==> src/rtl/mem_port_arbiter.sv <==
// Two-port arbiter for the unified memory port (fetch = port 0, data = port 1).
// Optional round-robin tie-break: define MEM_ARB_ROUND_ROBIN_EN; default is fixed priority to port 1.
module mem_port_arbiter #(
  parameter int DATA_W = 32,
  parameter int ADDR_W = 32
) (
  input  logic              clk,
  input  logic              rst,
  input  logic              req0_valid,
  input  logic [ADDR_W-1:0] req0_addr,
  input  logic              req0_we,
  input  logic [DATA_W-1:0] req0_wdata,
  output logic              req0_ready,
  output logic [DATA_W-1:0] req0_rdata,
  input  logic              req1_valid,
  input  logic [ADDR_W-1:0] req1_addr,
  input  logic              req1_we,
  input  logic [DATA_W-1:0] req1_wdata,
  output logic              req1_ready,
  output logic [DATA_W-1:0] req1_rdata,
  output logic              mem_valid,
  output logic [ADDR_W-1:0] mem_addr,
  output logic              mem_we,
  output logic [DATA_W-1:0] mem_wdata,
  input  logic              mem_ready,
  input  logic [DATA_W-1:0] mem_rdata,
  output logic              sel
);

`ifdef MEM_ARB_ROUND_ROBIN_EN
  localparam bit RR_EN = 1'b1;
`else
  localparam bit RR_EN = 1'b0;
`endif

  typedef enum logic [1:0] {
    IDLE,
    BUSY,
    RESP
  } state_t;

  state_t state, state_nx;
  logic   last_grant;
  logic   win;
  logic   load;
  logic   cap;

  // State register; reset aborts any access in flight.
  always_ff @(posedge clk or posedge rst) begin
    if (rst) state <= IDLE;
    else     state <= state_nx;
  end

  // Winner selection, next state and load/capture strobes.
  always_comb begin
    state_nx = state;
    load     = 1'b0;
    cap      = 1'b0;
    win      = req1_valid;
    if (req0_valid && req1_valid)
      win = RR_EN ? ~last_grant : 1'b1;
    unique case (state)
      IDLE: begin
        if (req0_valid || req1_valid) begin
          load     = 1'b1;
          state_nx = BUSY;
        end
      end
      BUSY: begin
        if (mem_ready) begin
          cap      = 1'b1;
          state_nx = RESP;
        end
      end
      RESP:    state_nx = IDLE;
      default: state_nx = IDLE;
    endcase
  end

  // Memory-side request registers, owner and per-port read data.
  always_ff @(posedge clk or posedge rst) begin
    if (rst) begin
      mem_addr   <= '0;
      mem_we     <= 1'b0;
      mem_wdata  <= '0;
      sel        <= 1'b0;
      last_grant <= 1'b1;
      req0_rdata <= '0;
      req1_rdata <= '0;
    end else begin
      if (load) begin
        mem_addr   <= win ? req1_addr  : req0_addr;
        mem_we     <= win ? req1_we    : req0_we;
        mem_wdata  <= win ? req1_wdata : req0_wdata;
        sel        <= win;
        last_grant <= win;
      end
      if (cap) begin
        if (sel) req1_rdata <= mem_rdata;
        else     req0_rdata <= mem_rdata;
      end
    end
  end

  assign mem_valid  = (state == BUSY);
  assign req0_ready = (state == RESP) && !sel;
  assign req1_ready = (state == RESP) &&  sel;

endmodule
==> config.mk <==
export PLATFORM = asap7
export DESIGN_NAME = mem_port_arbiter
export DESIGN_NICKNAME = d
export VERILOG_FILES = /design/src/rtl/mem_port_arbiter.sv
export SDC_FILE = /design/constraint.sdc
export NUM_CORES = 1
export LEC_CHECK = 0
export BUFFER_PORTS_ARGS = -buffer_cell BUFx4_ASAP7_75t_R
export CAP_MARGIN = 20
export CORE_ASPECT_RATIO = 1.25
export CORE_MARGIN = 1
export CORE_UTILIZATION = 51
export CORNER = TC
export DETAILED_ROUTE_END_ITERATION = 8
export MAX_ROUTING_LAYER = M5
export PLACE_DENSITY = 0.85
export REMOVE_ABC_BUFFERS = 1
export SLEW_MARGIN = 10
export SYNTH_ARGS = -nofsm -noshare
export SYNTH_HDL_FRONTEND = slang
export SYNTH_SLANG_ARGS = --single-unit
export TNS_END_PERCENT = 10
==> constraint.sdc <==
# times in ps, capacitances in fF
create_clock -name clk -period 446 [get_ports clk]
set_input_delay 44.6 -clock clk [delete_from_list [all_inputs] [get_ports clk]]
set_output_delay 44.6 -clock clk [all_outputs]
set_load 2 [all_outputs]
==> impl_metrics.ini, run 1 <==
[yosys]
post_synth_main_area_contributors = DFFASRHQNx1 49%, AOI21x1 11%, INVx1 9.9%
synth_top_cell_area_share_pct = 49.07
ys_seq_area_share_pct = 49.07
avgSynthCellArea_um2 = 0.1338
syn_inst = 762
synth_top_area_cell = DFFASRHQNx1
syn_area_um2 = 102.0
yosysUniqueCellTypes = 21
synth_warnings = 1
synth-seq-cells = 132

[setup_path]
cp.required_ps = 401
cp_max_fo = 36
critPathCaptureType = output port
worst-setup-path-type = reg -> out
worstRegToRegCells = 3
r2r_slack_ps = 124
start_kind = flop
crit_arrival_ps = 348

[place]
dp.final_hpwl_mm = 1.896
routabilityCongestion = 0.6427
place_inst = 1257
numPortBuffers = 299
pre_cts_slack_ps = 131.6

[timing]
max_freq_mhz = 2550
hold_slack_ps = 7.063
maxSlewHeadroom_pct = 11.02
slew_viol_final = 0
final-setup-viol-count = 0
rsz0062_at_grt = no
fin_crit_ps = 392.2
period_share_pct = 87.93
skew_ps = 4.458
setup_ws_ps = 53.81
max_slew.worst_pin.slew_ps = 284.7
hold_viol_final = 0

[detailed_routing]
wl_m4_um = 462
drtAntennaViolNets = 0
wl_m3_mm = 1.159
vias = 8407
drt_wl_total_mm = 2.593
routedWlPerCell_um = 2.009
via_per_inst = 6.512
drt-m2-wl_um = 838
dr.first_iter.drc_count = 234
drc = 0
dr.pass1.iters = 4

[floorplanning]
rows = 58
num_io_pins = 300
dieArea_um2 = 260.8
start_util_pct = 51.75
die-height_um = 17.81
die_w_um = 14.65
core_area_um2 = 197.0

[clock_network]
cts-htree-levels = 4
root_buffer = BUFx4
clk_pin_slew_ps = 16
cts_buffer_depth = 2
clk_latency_ps = 82
cts_tree = built
cts_resized = 0
cts_buffers = 17
cts.sinks = 132

[power]
p_seq_share_pct = 35.8
switchingPower_uw = 748.2
p_total_uw = 2065
ir_drop_uv = 6175
pwr-share-clk_pct = 16.6
switching_share_pct = 36.23
power.density_mw_per_mm2 = 14480
intPower_uw = 1317
leakage_uw = 0.1056
p_comb_share_pct = 47.5

[cells_and_area]
layout-drive-gt1-share_pct = 38.04
antenna_cells = 0
nets = 1329
fill_cells = 995
areaGrowthSynthToFinish_pct = 39.88
final_cells = 1291
finish.utilization_pct = 72.39

[min_path]
worstHoldPathType = in -> reg
holdPathStages = 4

[global_routing]
grt_pass1_wl_mm = 4.058
grt_max_degree = 132
grt_overflow = 0
grt_pass1_vias = 7854
grt_use_total_pct = 15.83

[outcome]
status = completed

[run]
maxCapViolations = 0
Yosys cell counts:
library cell    n
BUFx3           4
AOI21x1        97
TIEHIx1         1
BUFx2          47
OR5x1          32
OA211x2        66
NAND2x1        65
AND3x1          3
OR4x1           1
BUFx6f          6
DFFASRHQNx1   132
OA21x2         33
AND2x2          1
NOR2x1          1
INVx1         231
OR3x1           1
BUFx4f          6
AND5x1         32
AO21x1          1
OR2x2           1
AND4x1          1
logic make-up after synthesis:
kind of cell / count (synthesis) / share of synthesized area, %
buf+inv: 294 / 15.16
compound gates: 197 / 22.03
other cells: 1 / 0.04289
simple gates: 138 / 13.70
flops: 132 / 49.07
metal layers:
layer | up-vias | share of wire [%] | GRT usage [%]
M7 | - | 0 | -
M1 | 3133 | - | -
M2 | 4419 | 32 | 25.72
M6 | 0 | 0 | -
M5 | 0 | 5.1 | 4.282
M4 | 133 | 18 | 8.878
M3 | 722 | 45 | 21.78
through the flow:
| step | setup TNS (ps) | area, um^2 |
|---|---|---|
| finish | 0 | 142.6 |
| global route | 0 | 142.6 |
| CTS | 0 | 142.6 |
| detailed placement | 0 | 137.6 |
| global placement | 0 | 137.6 |
| floorplan | -9205 | 102.4 |
cell usage in the layout, fill, tap and decap left out:
master | netlist | routed
INVx1 | 231 | 230
OR5x1 | 32 | 32
OR3x1 | 1 | 1
INVx3 | 0 | 6
AND3x1 | 3 | 3
BUFx3 | 4 | 9
TIEHIx1 | 1 | 132
OA211x2 | 66 | 66
BUFx2 | 47 | 3
INVx5 | 0 | 3
BUFx4 | 0 | 300
NOR2x1 | 1 | 1
DFFASRHQNx1 | 132 | 132
BUFx8 | 0 | 2
AND4x1 | 1 | 1
OA21x2 | 33 | 33
BUFx6f | 6 | 2
BUFx10 | 0 | 18
AOI21x1 | 97 | 97
AO21x1 | 1 | 1
AND5x1 | 32 | 32
AND2x2 | 1 | 1
INVx4 | 0 | 3
OR2x2 | 1 | 1
OR4x1 | 1 | 1
NAND2x1 | 65 | 65
critical path, stage by stage (launching register included):
cell         delay [ps]
DFFASRHQNx1          61
BUFx3                48
INVx1                35
BUFx3                53
AND2x2               37
BUFx4                27
registers in the layout (all words and copies together) (netlist names):
name and flops:
state 2, mem_wdata 32, mem_addr 32, mem_we 1, req1_rdata 32, sel 1
req0_rdata 32
final timing paths:
| check | start | to |
|---|---|---|
| worst max register to register | state[1]$_DFFE_PP0P_ | mem_wdata[24]$_DFFE_PP0P_ |
| worst min register to register | mem_wdata[14]$_DFFE_PP0P_ | mem_wdata[14]$_DFFE_PP0P_ |
| max in group asynchronous | rst | mem_wdata[0]$_DFFE_PP0P_ |
| min in group asynchronous | rst | mem_wdata[9]$_DFFE_PP0P_ |
| worst min-delay path | req0_wdata[14] | mem_wdata[14]$_DFFE_PP0P_ |
| worst max-delay path | state[0]$_DFFE_PP0P_ | mem_valid |
power groups by stage:
stage	combinational [uW]	clock [uW]	sequential (uW)
after CTS	987	346	741
after global placement	977	0	745
after global routing	1030	356	750
final	982	343	740
after floorplan	533	0	762
after detailed placement	986	0	748
layout make-up:
cell class | instances | area, um^2 | share of cell area [%]
flip-flops and latches | 132 | 50.04 | 35.08
multi-input cells | 335 | 36.44 | 25.54
repair buffers | 313 | 31.94 | 22.40
inverters | 231 | 10.15 | 7.114
tie cells | 132 | 5.774 | 4.048
clock buffers | 21 | 3.995 | 2.801
well taps | 116 | 3.383 | 2.371
clock inverters | 11 | 0.9185 | 0.6440
timing repair:
| action | 4_1_cts | 5_1_grt |
|---|---|---|
| endpoints found under the setup margin | 0 | 0 |
| setup buffers | 0 | 0 |
| hold buffers | 1 | 1 |
| hold endpoints to repair | 48 | 1 |
Power figures use the tool's default switching activity.
==> run 2, diff against run 1 <==
--- a/config.mk
+++ b/config.mk
@@ -9,11 +9,11 @@
 export CAP_MARGIN = 20
 export CORE_ASPECT_RATIO = 1.25
 export CORE_MARGIN = 1
-export CORE_UTILIZATION = 51
+export CORE_UTILIZATION = 26
 export CORNER = TC
 export DETAILED_ROUTE_END_ITERATION = 8
 export MAX_ROUTING_LAYER = M5
-export PLACE_DENSITY = 0.85
+export PLACE_DENSITY = 0.52
 export REMOVE_ABC_BUFFERS = 1
 export SLEW_MARGIN = 10
 export SYNTH_ARGS = -nofsm -noshare
==> run 2 against run 1 <==
Against the previous run: cell count is 3.6% higher; global-route usage is 6.3 points lower; clock-buffer cell count grew 4; worst setup slack improved by 6.8 ps; non-clock buffer count stayed put; critical path depth decreased by 1; fmax is 1.8% higher; largest cell class unchanged; sequential share of layout area is 0.96 points lower; critical endpoint is now req1_ready; wire length rose by 9.4%; core utilization shrank 34 points; sequential power about the same.
==> impl_metrics.ini, run 2 (synthesis results as in run 1) <==
[outcome]
status = completed

[setup_path]
r2r_slack_ps = 102
worstRegToRegCells = 4
regToRegStartpoint = state[1]$_DFFE_PP0P_
path_cells = INVx1 -> BUFx3 -> AND3x1 -> BUFx4
cp_max_fo = 27
crit_arrival_ps = 341
worst-setup-path-type = reg -> out
slowest_delay_ps = 88
critPathCaptureType = output port
start_kind = flop
cp.required_ps = 401
cp_slowest_cell = DFFASRHQNx1
r2r_end = mem_addr[0]$_DFFE_PP0P_

[clock_network]
clk_latency_ps = 81
cts_buffers = 17
cts-htree-levels = 4
cts_tree = built
root_buffer = BUFx8
cts_resized = 0
cts_buffer_depth = 2
cts.sinks = 132
clk_pin_slew_ps = 14

[place]
place_inst = 1304
dp.final_hpwl_mm = 2.091
post_dp_cell_area_um2 = 139.1
numPortBuffers = 299
routabilityCongestion = 0.5879

[cells_and_area]
final_cell_mix = 299 x BUFx4, 230 x INVx1, 132 x DFFASRHQNx1, 132 x TIEHIx1, 97 x AOI21x1
post-route-cell-area_um2 = 146.6
final_common_cell = BUFx4
nets = 1329
final_cells = 1337
areaGrowthSynthToFinish_pct = 43.79
layout-drive-gt1-share_pct = 38.04
antenna_cells = 0

[power]
leakage_uw = 0.1103
ir_drop_uv = 3941
power.density_mw_per_mm2 = 15160

[timing]
skew_ps = 8.955
max_slew.worst_pin.slew_ps = 251.1
period_share_pct = 86.40
final-setup-viol-count = 0
fin_crit_ps = 385.3
slew_viol_final = 0
hold_viol_final = 0
maxSlewHeadroom_pct = 21.53
rsz0062_at_grt = no
max_freq_mhz = 2595

[detailed_routing]
via_per_inst = 6.087
dr.first_iter.drc_count = 150
wl_m4_um = 467
routedWlPerCell_um = 2.123
drc = 0
drt-m2-wl_mm = 1.080
drtAntennaViolNets = 0
drt_wl_total_mm = 2.838
wl_m3_mm = 1.171
vias = 8138
dr.pass1.iters = 3

[floorplanning]
dieArea_um2 = 475.9
die_w_um = 19.71
rows = 81
die-height_um = 24.14
start_util_pct = 26.41
num_io_pins = 300
core_area_um2 = 386.2

[global_routing]
grt_pass1_wl_mm = 4.364
grt_pass1_vias = 7723
m3_usage_pct = 12.60
grt_overflow = 0
m4_usage_pct = 5.944
grt_max_degree = 96
grt_use_total_pct = 9.547
busiest_layer = M2
use_m2_pct = 15.84

[min_path]
worstHoldPathType = in -> reg
min_to = mem_wdata[17]$_DFFE_PP0P_
hp-start = req0_wdata[17]
holdPathStages = 4

[run]
maxCapViolations = 0
run 2: changes by cell type in the layout (fill, tap and decap cells not counted), sizes merged:
cell  delta
BUF      +4
INV      -4
run 2: worst max-delay path by stage:
| stage | startpoint | endpoint | slack [ps] |
|---|---|---|---|
| floorplan | state[0]$_DFFE_PP0P_ | sel$_DFFE_PP0P_ | -178 |
| global placement | req1_valid | mem_addr[27]$_DFFE_PP0P_ | 132 |
| detailed placement | state[1]$_DFFE_PP0P_ | req1_rdata[23]$_DFFE_PP0P_ | 130 |
| CTS | state[1]$_DFFE_PP0P_ | req1_ready | 58 |
| global route | state[1]$_DFFE_PP0P_ | req0_ready | 46 |
| finish | state[1]$_DFFE_PP0P_ | req1_ready | 61 |
run 2: timing repair:
action                    4_1_cts  5_1_grt
hold buffers                    0        1
setup buffers                   0        0
hold endpoints to repair        0        5
run 2: metrics by stage:
step	TNS [ps]	util, %	power (uW)	setup slack [ps]	hold slack, ps
final	0	37.97	2223	60.65	6.356
after global placement	0	36.03	1743	131.7	57.65
after global routing	0	37.97	2311	45.94	3.777
after floorplan	-9205	-	1295	-178.2	47.64
after CTS	0	37.95	2248	58.48	4.136
after detailed placement	0	36.03	1745	130.3	57.88
run 2: area by class of cell:
cell class / instances / area [um^2]
Clock buffer: 25 / 6.751
Clock inverter: 7 / 0.6853
Fill cell: 1961 / 239.5
Inverter: 231 / 10.15
Multi-Input combinational cell: 335 / 36.44
Sequential cell: 132 / 50.04
Tap cell: 162 / 4.724
Tie cell: 132 / 5.774
Timing Repair Buffer: 313 / 32.08
run 2: layer usage:
metal / share of wire, % / vias up
M7: 0 / -
M6: 0 / 0
M5: 4.1 / 0
M4: 16 / 117
M3: 41 / 520
M2: 38 / 4368
M1: - / 3133
run 2: critical path: cells and delay by family (launching register included):
kind          cells  cell delay, ps
flops             1              88
simple gates      1              34
buf+inv           3             127
run 2: where the power goes:
part	internal (uW)	switching [uW]
logic	502	481
clock network	326	174
registers	623	117
